File: src/rtl/fetch_unit_pkg.sv
// Shared constants for the instruction fetch stage: state encodings,
// the NOP word shown before the first fetch, and the default reset PC.
package fetch_unit_pkg;

    typedef enum logic [1:0] {
        FETCH  = 2'd0,
        ISSUE  = 2'd1,
        HALTED = 2'd2
    } fetch_state_e;

    localparam logic [31:0] NOP_INST         = 32'h0000_0013;
    localparam logic [31:0] RESET_PC_DEFAULT = 32'h0000_0000;

endpackage

File: src/rtl/fetch_unit_pc_next_sel.sv
// Combinational next-PC selection for a completed instruction, including
// the halt request and the branch-target misalignment trap.
module fetch_unit_pc_next_sel (
    input  logic [31:0] pc,
    input  logic        branch_en,
    input  logic [31:0] branch_target,
    input  logic        halt_flag,
    output logic [31:0] pc_next,
    output logic        to_halt,
    output logic        trap,
    output logic        retire
);

    logic [31:0] tgt;

    always_comb begin
        // Bit 0 is cleared as JALR requires; bit 1 set means not word aligned.
        tgt     = {branch_target[31:1], 1'b0};
        pc_next = pc + 32'd4;
        to_halt = 1'b0;
        trap    = 1'b0;
        retire  = 1'b1;
        if (halt_flag) begin
            pc_next = pc;
            to_halt = 1'b1;
        end else if (branch_en) begin
            if (tgt[1]) begin
                pc_next = pc;
                to_halt = 1'b1;
                trap    = 1'b1;
                retire  = 1'b0;
            end else begin
                pc_next = tgt;
            end
        end
    end

endmodule

File: src/rtl/fetch_unit.sv
// Instruction fetch stage: owns the PC, reads imem over a req/ack handshake,
// holds the instruction for the decoder and steps the PC on exec_done.
module fetch_unit
    import fetch_unit_pkg::*;
#(
    parameter logic [31:0] RESET_PC = RESET_PC_DEFAULT,
    parameter int          COUNT_W  = 32
) (
    input  logic               clk,
    input  logic               rst,
    output logic               imem_req,
    output logic [31:0]        imem_addr,
    input  logic               imem_ack,
    input  logic [31:0]        imem_rdata,
    output logic [31:0]        inst,
    output logic [31:0]        pc,
    output logic [31:0]        pc_plus4,
    output logic               inst_valid,
    input  logic               exec_done,
    input  logic               branchEn,
    input  logic [31:0]        branch_target,
    input  logic               halt_flag,
    output logic               halted,
    output logic               misaligned,
    output logic [COUNT_W-1:0] instret,
    output logic [COUNT_W-1:0] cycles
);

    localparam logic [COUNT_W-1:0] CNT_ONE = {{(COUNT_W-1){1'b0}}, 1'b1};

    fetch_state_e       state_q, state_d;
    logic [31:0]        pc_q, pc_d;
    logic [31:0]        inst_q, inst_d;
    logic               req_q, req_d;
    logic               valid_q, valid_d;
    logic               mis_q, mis_d;
    logic [COUNT_W-1:0] instret_q, instret_d;
    logic [COUNT_W-1:0] cycles_q, cycles_d;

    logic        ack_take, exec_take;
    logic [31:0] sel_pc;
    logic        sel_halt, sel_trap, sel_retire;

    // An ack only counts while a request is actually outstanding.
    assign ack_take  = (state_q == FETCH) && req_q && imem_ack;
    assign exec_take = (state_q == ISSUE) && exec_done;

    fetch_unit_pc_next_sel u_pc_next_sel (
        .pc            (pc_q),
        .branch_en     (branchEn),
        .branch_target (branch_target),
        .halt_flag     (halt_flag),
        .pc_next       (sel_pc),
        .to_halt       (sel_halt),
        .trap          (sel_trap),
        .retire        (sel_retire)
    );

    always_ff @(posedge clk) begin
        if (rst) state_q <= FETCH;
        else     state_q <= state_d;
    end

    always_comb begin
        state_d = state_q;
        unique case (state_q)
            FETCH:   if (ack_take)  state_d = ISSUE;
            ISSUE:   if (exec_take) state_d = sel_halt ? HALTED : FETCH;
            HALTED:  state_d = HALTED;
            default: state_d = FETCH;
        endcase
    end

    always_comb begin
        pc_d      = pc_q;
        inst_d    = inst_q;
        mis_d     = mis_q;
        instret_d = instret_q;
        cycles_d  = cycles_q;
        // Handshake outputs are registered so they follow the next state.
        req_d     = (state_d == FETCH);
        valid_d   = (state_d == ISSUE);
        if (ack_take) inst_d = imem_rdata;
        if (exec_take) begin
            pc_d = sel_pc;
            if (sel_trap)   mis_d     = 1'b1;
            if (sel_retire) instret_d = instret_q + CNT_ONE;
        end
        if (state_q != HALTED) cycles_d = cycles_q + CNT_ONE;
    end

    always_ff @(posedge clk) begin
        if (rst) begin
            pc_q      <= RESET_PC;
            inst_q    <= NOP_INST;
            req_q     <= 1'b0;
            valid_q   <= 1'b0;
            mis_q     <= 1'b0;
            instret_q <= '0;
            cycles_q  <= '0;
        end else begin
            pc_q      <= pc_d;
            inst_q    <= inst_d;
            req_q     <= req_d;
            valid_q   <= valid_d;
            mis_q     <= mis_d;
            instret_q <= instret_d;
            cycles_q  <= cycles_d;
        end
    end

    assign imem_req   = req_q;
    assign imem_addr  = pc_q;
    assign inst       = inst_q;
    assign pc         = pc_q;
    assign pc_plus4   = pc_q + 32'd4;
    assign inst_valid = valid_q;
    assign halted     = (state_q == HALTED);
    assign misaligned = mis_q;
    assign instret    = instret_q;
    assign cycles     = cycles_q;

endmodule

File: config.mk
export PLATFORM = asap7
export DESIGN_NAME = fetch_unit
export DESIGN_NICKNAME = d
export VERILOG_FILES = /design/src/rtl/fetch_unit_pkg.sv /design/src/rtl/fetch_unit_pc_next_sel.sv /design/src/rtl/fetch_unit.sv
export SDC_FILE = /design/constraint.sdc
export NUM_CORES = 1
export LEC_CHECK = 0
export BUFFER_PORTS_ARGS = -buffer_cell BUFx2_ASAP7_75t_R
export CORE_MARGIN = 0.5
export CORE_UTILIZATION = 40
export CORNER = BC
export DETAILED_ROUTE_END_ITERATION = 6
export GPL_ROUTABILITY_DRIVEN = 1
export PLACE_DENSITY = 0.75
export REMOVE_ABC_BUFFERS = 1
export SLEW_MARGIN = 10
export SYNTH_ARGS = -nofsm -noshare
export SYNTH_HDL_FRONTEND = slang
export SYNTH_SLANG_ARGS = --single-unit
File: constraint.sdc
# times in ps, capacitances in fF
create_clock -name clk -period 315 [get_ports clk]
set_input_delay 31.5 -clock clk [delete_from_list [all_inputs] [get_ports clk]]
set_output_delay 31.5 -clock clk [all_outputs]
set_load 5 [all_outputs]
==> results of run 1 <==
worst reg2reg max path, delay by kind of cell, from the launching register on:
family / cells / stage delay, ps
flip-flops: 1 / 49
XOR/XNOR: 1 / 22
AND/OR/NAND/NOR: 5 / 176
layer usage:
layer | global-route usage, % | wire [um] | vias to the layer above
M3 | 18.54 | 1086 | 534
M1 | - | - | 3260
M4 | 4.259 | 244 | 150
M2 | 21.54 | 875 | 4287
M5 | 2.490 | 89 | 0
M7 | 0 | 0 | -
M6 | 0 | 0 | 0
sequential cells by signal, summed over array words and instances (netlist names):
name,flops
imem_addr,30
state_q,2
misaligned,1
inst,32
cycles,32
imem_req,1
instret,32
cells by family (layout without fill, tap and decap cells):
| group | after synthesis | in the layout |
|---|---|---|
| XOR/XNOR | 47 | 47 |
| AO/OA/AOI/OAI | 148 | 148 |
| buffers and inverters | 213 | 512 |
| AND/OR/NAND/NOR | 288 | 288 |
| flip-flops | 130 | 130 |
| other | 1 | 6 |
final cells by class:
cell class | count | share of cell area (%)
Multi-Input combinational cell | 483 | 39.07
Inverter | 138 | 4.691
Clock inverter | 9 | 0.7913
Sequential cell | 130 | 29.44
Tap cell | 116 | 2.623
Tie cell | 6 | 0.2035
Timing Repair Buffer | 343 | 19.69
Clock buffer | 22 | 3.493
power groups by stage:
stage	clock [W]	combinational, W	sequential (W)
floorplan	0	0.000124	0.000683
global placement	0	0.000180	0.000685
detailed placement	0	0.000180	0.000685
CTS	0.000707	0.000196	0.000666
global route	0.000727	0.000208	0.000666
finish	0.000698	0.000200	0.000665
repair_timing:
item,4_1_cts,5_1_grt
cloned,0,0
setup buffers,2,9
gates resized for setup,3,5
setup endpoints to repair,6,4
endpoints found under the hold margin,39,11
hold buffers,55,11
pin swaps,2,3
synthesized netlist by cell type, drive strengths merged:
| master | count |
|---|---|
| AO21 | 52 |
| AO32 | 4 |
| XOR2 | 1 |
| AOI211 | 3 |
| AND4 | 1 |
| NAND2 | 66 |
| OR5 | 13 |
| BUF | 75 |
| DFFHQN | 130 |
| AND5 | 1 |
| AOI21 | 9 |
| OA211 | 43 |
| INV | 138 |
| OR4 | 29 |
| AO211 | 1 |
| OAI21 | 20 |
| XNOR2 | 46 |
| AND2 | 36 |
| OR2 | 29 |
| AND3 | 45 |
| NOR2 | 13 |
| OA22 | 1 |
| OA21 | 6 |
| AO22 | 6 |
| NOR3 | 3 |
| OR3 | 52 |
| AO221 | 3 |
| TIELO | 1 |
through the flow:
stage / total power, W / util (%) / worst slack [ps]
finish: 0.001563 / 52.41 / 10.83
global route: 0.001601 / 52.41 / 1.893
CTS: 0.001569 / 51.74 / 2.714
detailed placement: 0.0008649 / 47.77 / 51.27
global placement: 0.0008643 / 47.77 / 53.01
floorplan: 0.0008076 / - / 9.693
worst paths after layout:
kind                  startpoint            to  cells after the start
hold / removal    imem_rdata[26]      inst[26]                      3
setup reg to reg      instret[2]   instret[31]                      6
hold reg to reg       cycles[28]    cycles[28]                      1
setup / recovery   imem_addr[18]  pc_plus4[31]                      6
==> impl_metrics.env, run 1 <==
export IMPL_fp_coreArea_um2=246.1
export IMPL_clk_path_buf_depth=2
export IMPL_timing_clock_skew_ps=3.876
export IMPL_fmax_mhz=3288
export IMPL_synthXorXnorAreaFrac_pct=7.665
export IMPL_dieHeight_um=16.80
export IMPL_slew_headroom_pct=68.81
export IMPL_crit_family="simple AND/OR/NAND/NOR gates"
export IMPL_cts_tree="done"
export IMPL_finalSetupTns_ps=0
export IMPL_final_common_cell="BUFx2"
export IMPL_syn_cell_area_um2=99.86
export IMPL_ys_warn_count=1
export IMPL_place_hpwl_um=1599
export IMPL_drt_iter0_drc=178
export IMPL_grt_pass1_vias=7953
export IMPL_finalWirelength_um=2296
export IMPL_wl_per_cell_um=1.841
export IMPL_period_minus_slack_ps=304.2
export IMPL_numClockSinks=130
export IMPL_pin_count=266
export IMPL_synthSimpleGateAreaFrac_pct=26.53
export IMPL_max_stage_delay_ps=48
export IMPL_synthToLayoutAreaGrowth_pct=29.16
export IMPL_hold_viol=0
export IMPL_ys_ff_latch=130
export IMPL_whs_ps=3.581
export IMPL_setup_violations=0
export IMPL_register_area_um2=37.97
export IMPL_cts_buffers=17
export IMPL_portBuffers=258
export IMPL_fin_area_um2=129.0
export IMPL_grt_ovfl_total=0
export IMPL_start_kind="flop"
export IMPL_antenna_left=0
export IMPL_synth_top_area_cell="DFFHQNx1"
export IMPL_post_route_cells_drive_above_1_share_pct=48.28
export IMPL_synthTopCellsByArea="DFFHQNx1 38%, XNOR2x2 6.1%, INVx1 6.0%, NAND2x1 5.8%, BUFx2 5.3%"
export IMPL_rows=58
export IMPL_worst_path_max_delay_cell="DFFHQNx2"
export IMPL_holdCritPathClass="input port to flop"
export IMPL_critical_path_peak_fanout=5
export IMPL_leakagePower_nw=87.12
export IMPL_drc_errors=0
export IMPL_crit_buf_inv=1
export IMPL_die_x_um=16.80
export IMPL_synth_top_area_share_pct=37.96
export IMPL_nFillCells=1263
export IMPL_start_util_pct=40.58
export IMPL_viasPerCell=6.601
export IMPL_nNetsFinal=1189
export IMPL_cp_common_cell="OR4x1"
export IMPL_p_int_w=0.001158
export IMPL_via_count=8231
export IMPL_clock_latency_ps=61
export IMPL_most_common_layout_cells="324 x BUFx2, 137 x INVx1, 126 x DFFHQNx1"
export IMPL_critPathCaptureType="output pin"
export IMPL_die_area_um2=282.2
export IMPL_ys_seq_area_share_pct=37.96
export IMPL_power_frac_seq_pct=42.6
export IMPL_required_ps=284
export IMPL_cp_arrival_ps=273
export IMPL_gp_congestion=0.5601
export IMPL_placedCellCount=1139
export IMPL_fin_cells=1247
export IMPL_r2r_setup_slack_ps=59
export IMPL_place_area_um2=117.6
export IMPL_antenna_cells=0
export IMPL_path_cells="OR4x1, OR4x1, OR3x2, NOR2x1, XNOR2x2, BUFx2"
export IMPL_rsz0062_at_grt="no"
export IMPL_switchingPower_w=0.0004057
export IMPL_worst_pin_slew_ps=99.82
export IMPL_p_clk_share_pct=44.6
export IMPL_cts_root_buf="BUFx4"
export IMPL_grt_max_degree=54
export IMPL_clk_pin_slew_ps=12
export IMPL_h_tree_depth=4
export IMPL_p_per_area_nw_per_um2=12120
export IMPL_synth_fa_ha_area_share_pct=0
export IMPL_finalMaxSlewViolations=0
export IMPL_synth_comb_area_leader="simple AND/OR/NAND/NOR gates"
export IMPL_crit_type="flop to output pin"
export IMPL_cap_violations=0
export IMPL_ir_worst_vdd_v=0.005253
export IMPL_grt_pass1_wl_um=3580
export IMPL_synthCells=827
export IMPL_grtUsageTotal_pct=9.562
export IMPL_synth_compound_area_share_pct=16.19
export IMPL_post_route_period_util_pct=96.56
export IMPL_switching_share_pct=25.95
export IMPL_multi_input_area_um2=50.39
export IMPL_power_frac_comb_pct=12.8
export IMPL_outcome="completed"
export IMPL_syn_area_per_cell_um2=0.1207
export IMPL_synth_cell_types=37
export IMPL_firstDrtPassIters=4
No activity file was read; power rests on OpenSTA's default activity.
==> run 2, diff against run 1 <==
- ABC_AREA: not set -> 1
- PLACE_DENSITY: 0.75 -> 0.74
==> impl_metrics.env, run 2 <==
export IMPL_drt_iter0_drc=123
export IMPL_outcome="completed"
export IMPL_yosys_most_used_dff="DFFHQNx1"
export IMPL_antenna_left=0
export IMPL_cap_violations=0
export IMPL_syn_area_per_cell_um2=0.1138
export IMPL_grt_pass1_wl_um=4295
export IMPL_synth_fa_ha_area_share_pct=0
export IMPL_place_area_um2=135.7
export IMPL_worst_pin_slew_ps=126.1
export IMPL_clock_latency_ps=63
export IMPL_final_core_util_pct=51.39
export IMPL_m3_length_um=1293
export IMPL_multi_input_area_um2=66.19
export IMPL_die_area_um2=327.9
export IMPL_gp_congestion=0.5707
export IMPL_leakagePower_nw=93.32
export IMPL_most_common_layout_cells="358 x BUFx2, 160 x INVx1, 127 x DFFHQNx1"
export IMPL_via_count=9461
export IMPL_synthToLayoutAreaGrowth_pct=27.40
export IMPL_ys_warn_count=1
export IMPL_synth_comb_area_leader="simple AND/OR/NAND/NOR gates"
export IMPL_drc_errors=0
export IMPL_h_tree_depth=4
export IMPL_synth_top_area_share_pct=32.38
export IMPL_rows=63
export IMPL_register_area_um2=37.95
export IMPL_post_place_ws_ps=65.59
export IMPL_cts_setup_buffers=0
export IMPL_antenna_cells=0
export IMPL_cts_buffers=17
export IMPL_p_per_area_nw_per_um2=11480
export IMPL_critPathCaptureType="output pin"
export IMPL_pin_count=266
export IMPL_critical_path_peak_fanout=6
export IMPL_ir_worst_vdd_v=0.004695
export IMPL_portBuffers=258
export IMPL_grt_max_degree=82
export IMPL_finalSetupTns_ps=0
export IMPL_fin_area_um2=149.2
export IMPL_cts_root_buf="BUFx4"
export IMPL_period_minus_slack_ps=299.7
export IMPL_slew_headroom_pct=60.61
export IMPL_finalWirelength_um=2707
export IMPL_grt_ovfl_total=0
export IMPL_numClockSinks=130
export IMPL_nNetsFinal=1416
export IMPL_hold_viol=0
export IMPL_whs_path_depth=3
export IMPL_timing_clock_skew_ps=4.403
export IMPL_finalPower_w=0.001713
export IMPL_synthXorXnorAreaFrac_pct=2.740
export IMPL_cts_tree="done"
export IMPL_clk_path_buf_depth=2
export IMPL_wl_per_cell_um=1.824
export IMPL_place_hpwl_um=1971
export IMPL_final_common_cell="BUFx2"
export IMPL_firstDrtPassIters=2
export IMPL_crit_type="flop to output pin"
export IMPL_async_reset_ff_share_pct=0
export IMPL_wl_m4_um=297
export IMPL_synth_top_area_cell="DFFHQNx1"
export IMPL_synthSimpleGateAreaFrac_pct=30.93
export IMPL_grtUsageTotal_pct=10.13
export IMPL_syn_cell_area_um2=117.1
export IMPL_synth_compound_area_share_pct=22.76
export IMPL_setup_violations=0
export IMPL_synth_cell_types=29
export IMPL_required_ps=284
export IMPL_clk_pin_slew_ps=11
export IMPL_nFillCells=1510
export IMPL_start_kind="flop"
export IMPL_synthCells=1029
export IMPL_ys_top_cells_by_count="161 x INVx1, 130 x DFFHQNx1, 124 x NAND2x1"
export IMPL_fmax_mhz=3337
export IMPL_viasPerCell=6.375
export IMPL_rsz0062_at_grt="no"
export IMPL_ys_ff_latch=130
export IMPL_finalMaxSlewViolations=0
export IMPL_synthTopCellsByArea="DFFHQNx1 32%, NAND2x1 9.3%, NOR2x1 8.7%, OA21x2 7.1%, AOI21x1 6.3%"
export IMPL_post_route_cells_drive_above_1_share_pct=42.19
export IMPL_dieHeight_um=18.11
export IMPL_route_layer_m2_wl_um=1039
export IMPL_fp_coreArea_um2=290.3
export IMPL_cp_arrival_ps=268
export IMPL_grt_pass1_vias=9252
export IMPL_finalWorstSetupSlack_ps=15.29
export IMPL_holdCritPathClass="input port to flop"
export IMPL_yosysMostFrequentCell="INVx1"
export IMPL_start_util_pct=40.34
export IMPL_die_x_um=18.11
export IMPL_reg2regPathDepth=8
export IMPL_ys_seq_area_share_pct=32.38
export IMPL_post_route_period_util_pct=95.15
run 2: changes by cell type after synthesis, moves of 20 or more:
cell	before	now
OR3x1	48	1
AOI21x1	9	63
XNOR2x2	38	0
OA211x2	43	0
NOR2x1	13	116
INVx1	138	161
OA21x2	6	82
OR4x1	28	8
NAND2x1	66	124
run 2: metal layers:
metal	vias to the layer above	global-route usage, %	part of all wire (%)
M1	3840	-	-
M2	4915	22.46	38
M3	584	20.39	48
M4	122	4.450	11
M5	0	2.094	2.8
M6	0	0	0
M7	-	0	0
run 2: cell type report:
| type | count | share of cell area, % |
|---|---|---|
| multi-input combinational | 657 | 44.38 |
| tie | 6 | 0.1760 |
| clock inverter | 3 | 0.1662 |
| clock buffer | 28 | 3.988 |
| sequential | 130 | 25.44 |
| timing repair buffer | 368 | 18.39 |
| tap | 126 | 2.463 |
| inverter | 166 | 4.995 |
run 2: kinds of logic (layout without fill, tap and decap cells):
| kind of cell | after synthesis | count (layout) |
|---|---|---|
| buffers and inverters | 241 | 565 |
| AO/OA/AOI/OAI | 253 | 253 |
| flip-flops | 130 | 130 |
| XOR/XNOR | 20 | 20 |
| other | 1 | 6 |
| AND/OR/NAND/NOR | 384 | 384 |
run 2: timing repair:
item                                    4_1_cts  5_1_grt
endpoints found under the setup margin        1        3
hold endpoints to repair                     49        3
hold buffers                                 94        3
resized for setup                             1        4
cloned                                        0        0
run 2: where the power goes:
part / internal (W) / switching [W]
clock: 0.000536 / 0.000273
combinational: 0.000107 / 0.000133
sequential: 0.000652 / 0.0000113
run 2: critical path: stages (launching register included):
cell	delay (ps)
DFFHQNx1	56
NOR2x1	20
NAND2x1	18
NOR2x2	16
NAND2x1	21
INVx1	11
NAND2x1	12
NOR2x1	12
OR2x2	20
BUFx2	19
run 2: per-stage QoR:
stage	hold WS, ps	std cells
3_3_place_gp	35.81	1356
2_1_floorplan	26.23	959
4_1_cts	0.2790	1481
3_5_place_dp	36.24	1356
5_1_grt	0.2947	1484
6_report	2.439	1484
run 2: final timing paths:
path	startpoint	endpoint	slack (ps)
setup reg to reg	instret[0]	instret[17]	88
hold reg to reg	cycles[30]	cycles[30]	36
setup / recovery	imem_addr[6]	pc_plus4[20]	15
hold / removal	branchEn	imem_addr[23]	2
==> run 3, diff against run 2 <==
- PLACE_DENSITY: 0.74 -> 0.73
- SYNTH_HIERARCHICAL: not set -> 1
- SYNTH_MINIMUM_KEEP_SIZE: not set -> 0
==> impl_metrics.env, run 3 <==
export IMPL_start_util_pct=40.31
export IMPL_outcome="completed"
export IMPL_grtUsageTotal_pct=10.52
export IMPL_clk_path_buf_depth=2
export IMPL_synthToLayoutAreaGrowth_pct=20.52
export IMPL_nFillCells=1893
export IMPL_most_common_layout_cells="329 x BUFx2, 192 x INVx1, 171 x NOR2x1"
export IMPL_synth_cell_types=39
export IMPL_yosys_most_used_dff="DFFHQNx1"
export IMPL_yosysMostFrequentCell="INVx1"
export IMPL_power_frac_seq_pct=38.4
export IMPL_required_ps=284
export IMPL_fin_area_um2=173.6
export IMPL_p_int_w=0.001261
export IMPL_p_per_area_nw_per_um2=10230
export IMPL_period_minus_slack_ps=299.6
export IMPL_whs_ps=6.160
export IMPL_grt_pass1_wl_um=5447
export IMPL_synth_top_area_share_pct=26.73
export IMPL_ys_warn_count=33
export IMPL_ys_seq_area_share_pct=26.73
export IMPL_antenna_left=0
export IMPL_cap_violations=0
export IMPL_gp_congestion=0.5652
export IMPL_syn_cell_area_um2=144.0
export IMPL_ys_top_cells_by_count="193 x INVx1, 172 x NOR2x1, 160 x NAND2x1"
export IMPL_firstDrtPassIters=4
export IMPL_synth_top_area_cell="DFFHQNx1"
export IMPL_p_clk_share_pct=42.5
export IMPL_setup_violations=0
export IMPL_drc_errors=0
export IMPL_leakagePower_nw=108.5
export IMPL_cts_buffers=17
export IMPL_via_count=11700
export IMPL_die_x_um=19.97
export IMPL_final_common_cell="BUFx2"
export IMPL_finalPower_w=0.001775
export IMPL_ir_worst_vdd_v=0.003610
export IMPL_drt_iter0_drc=143
export IMPL_wl_per_cell_um=2.013
export IMPL_portBuffers=264
export IMPL_critical_path_peak_fanout=4
export IMPL_numClockSinks=132
export IMPL_fmax_mhz=3338
export IMPL_grt_ovfl_total=0
export IMPL_critPathCaptureType="output pin"
export IMPL_dieHeight_um=19.97
export IMPL_finalSetupTns_ps=0
export IMPL_finalMaxSlewViolations=0
export IMPL_worst_pin_slew_ps=107.6
export IMPL_place_area_um2=163.0
export IMPL_crit_type="flop to output pin"
export IMPL_pin_count=266
export IMPL_cts_root_buf="BUFx4"
export IMPL_synthCells=1291
export IMPL_nNetsFinal=1648
export IMPL_timing_clock_skew_ps=4.868
export IMPL_viasPerCell=6.764
export IMPL_antenna_cells=0
export IMPL_grt_pass1_vias=11160
export IMPL_post_route_period_util_pct=95.11
export IMPL_grt_max_degree=37
export IMPL_holdCritPathClass="input port to flop"
export IMPL_clock_latency_ps=65
export IMPL_ys_ff_latch=132
export IMPL_async_reset_ff_share_pct=0
export IMPL_cts_tree="done"
export IMPL_finalWirelength_um=3483
export IMPL_hold_viol=0
export IMPL_slew_headroom_pct=66.39
export IMPL_cp_arrival_ps=268
export IMPL_finalWorstSetupSlack_ps=15.41
export IMPL_clk_pin_slew_ps=14
export IMPL_rows=70
export IMPL_synthTopCellsByArea="DFFHQNx1 27%, NOR2x1 10%, OA21x2 10%, NAND2x1 9.7%, INVx1 5.9%"
export IMPL_syn_area_per_cell_um2=0.1115
export IMPL_cts_setup_buffers=0
export IMPL_die_area_um2=399.0
export IMPL_switching_share_pct=28.92
export IMPL_post_place_ws_ps=61.56
export IMPL_start_kind="flop"
export IMPL_switchingPower_w=0.0005133
export IMPL_rsz0062_at_grt="no"
export IMPL_h_tree_depth=4
export IMPL_fp_coreArea_um2=357.2
export IMPL_post_route_cells_drive_above_1_share_pct=41.32
export IMPL_power_frac_comb_pct=19.2
export IMPL_place_hpwl_um=2708
## run 3: cell count changes after synthesis, sizes merged, moves of 7 or more
cell    previous run  this run
AOI22              0         9
OR2               11         2
AOI21             63        54
AO21              65        29
NOR2             122       192
NAND2            130       171
AND2              37        56
AOI221             0         7
AND4               6        14
AND3              45        70
OA21              82       144
INV              166       208
## run 3: timing repair
action | in CTS | in global routing
hold endpoints to repair | 34 | 0
endpoints found under the setup margin | 0 | 1
hold buffers | 65 | 0
resized for setup | 0 | 1
## run 3: path summary, 6_finish.rpt
| check | startpoint | to | slack [ps] | cells after the start |
|---|---|---|---|---|
| max | imem_addr[2] | pc_plus4[30] | 15 | 8 |
| min | imem_rdata[5] | inst[5] | 6 | 4 |
| max reg2reg | imem_addr[2] | imem_addr[19] | 62 | 10 |
| min reg2reg | cycles[30] | cycles[30] | 37 | 1 |
## run 3: metal layers
| layer | track usage, % | wire length (um) |
|---|---|---|
| M7 | 0 | 0 |
| M6 | 0 | 0 |
| M5 | 3.170 | 136 |
| M4 | 2.926 | 266 |
| M3 | 21.93 | 1742 |
| M2 | 23.02 | 1338 |
## run 3: power groups by stage
stage,Sequential (W),Combinational [W],Clock (W)
after CTS,0.000681,0.000339,0.000761
after global placement,0.000701,0.000319,0
after global routing,0.000682,0.000352,0.000781
after floorplan,0.000700,0.000244,0
final,0.000681,0.000340,0.000754
after detailed placement,0.000701,0.000321,0
## run 3: cell type report
| cell class | count | area (um^2) | area share, % |
|---|---|---|---|
| flip-flops and latches | 132 | 38.49 | 22.18 |
| multi-input cells | 875 | 90.37 | 52.07 |
| inverters | 208 | 9.477 | 5.460 |
| repair buffers | 344 | 25.41 | 14.64 |
| clock buffers | 20 | 4.680 | 2.697 |
| clock inverters | 11 | 1.050 | 0.6048 |
| well taps | 140 | 4.082 | 2.352 |
## run 3: kinds of logic after synthesis
logic type	Yosys count	share of synthesized area, %
simple gates	552	37.04
compound gates	297	22.78
buf+inv	284	10.56
flops	132	26.73
xor+xnor	26	2.896
## run 3: worst max-delay path, cell delays in order (launching register included)
cell	delay, ps
DFFHQNx1	47
NOR2x1	22
AND2x2	25
NAND2x1	18
NOR2x2	19
INVx1	11
NOR2x1	14
XOR2x2	26
BUFx2	19
## run 3: stage by stage
stage | util [%] | std cells
after floorplan | - | 1215
after global placement | 45.64 | 1634
after detailed placement | 45.64 | 1634
after CTS | 48.57 | 1730
after global routing | 48.59 | 1730
final | 48.59 | 1730
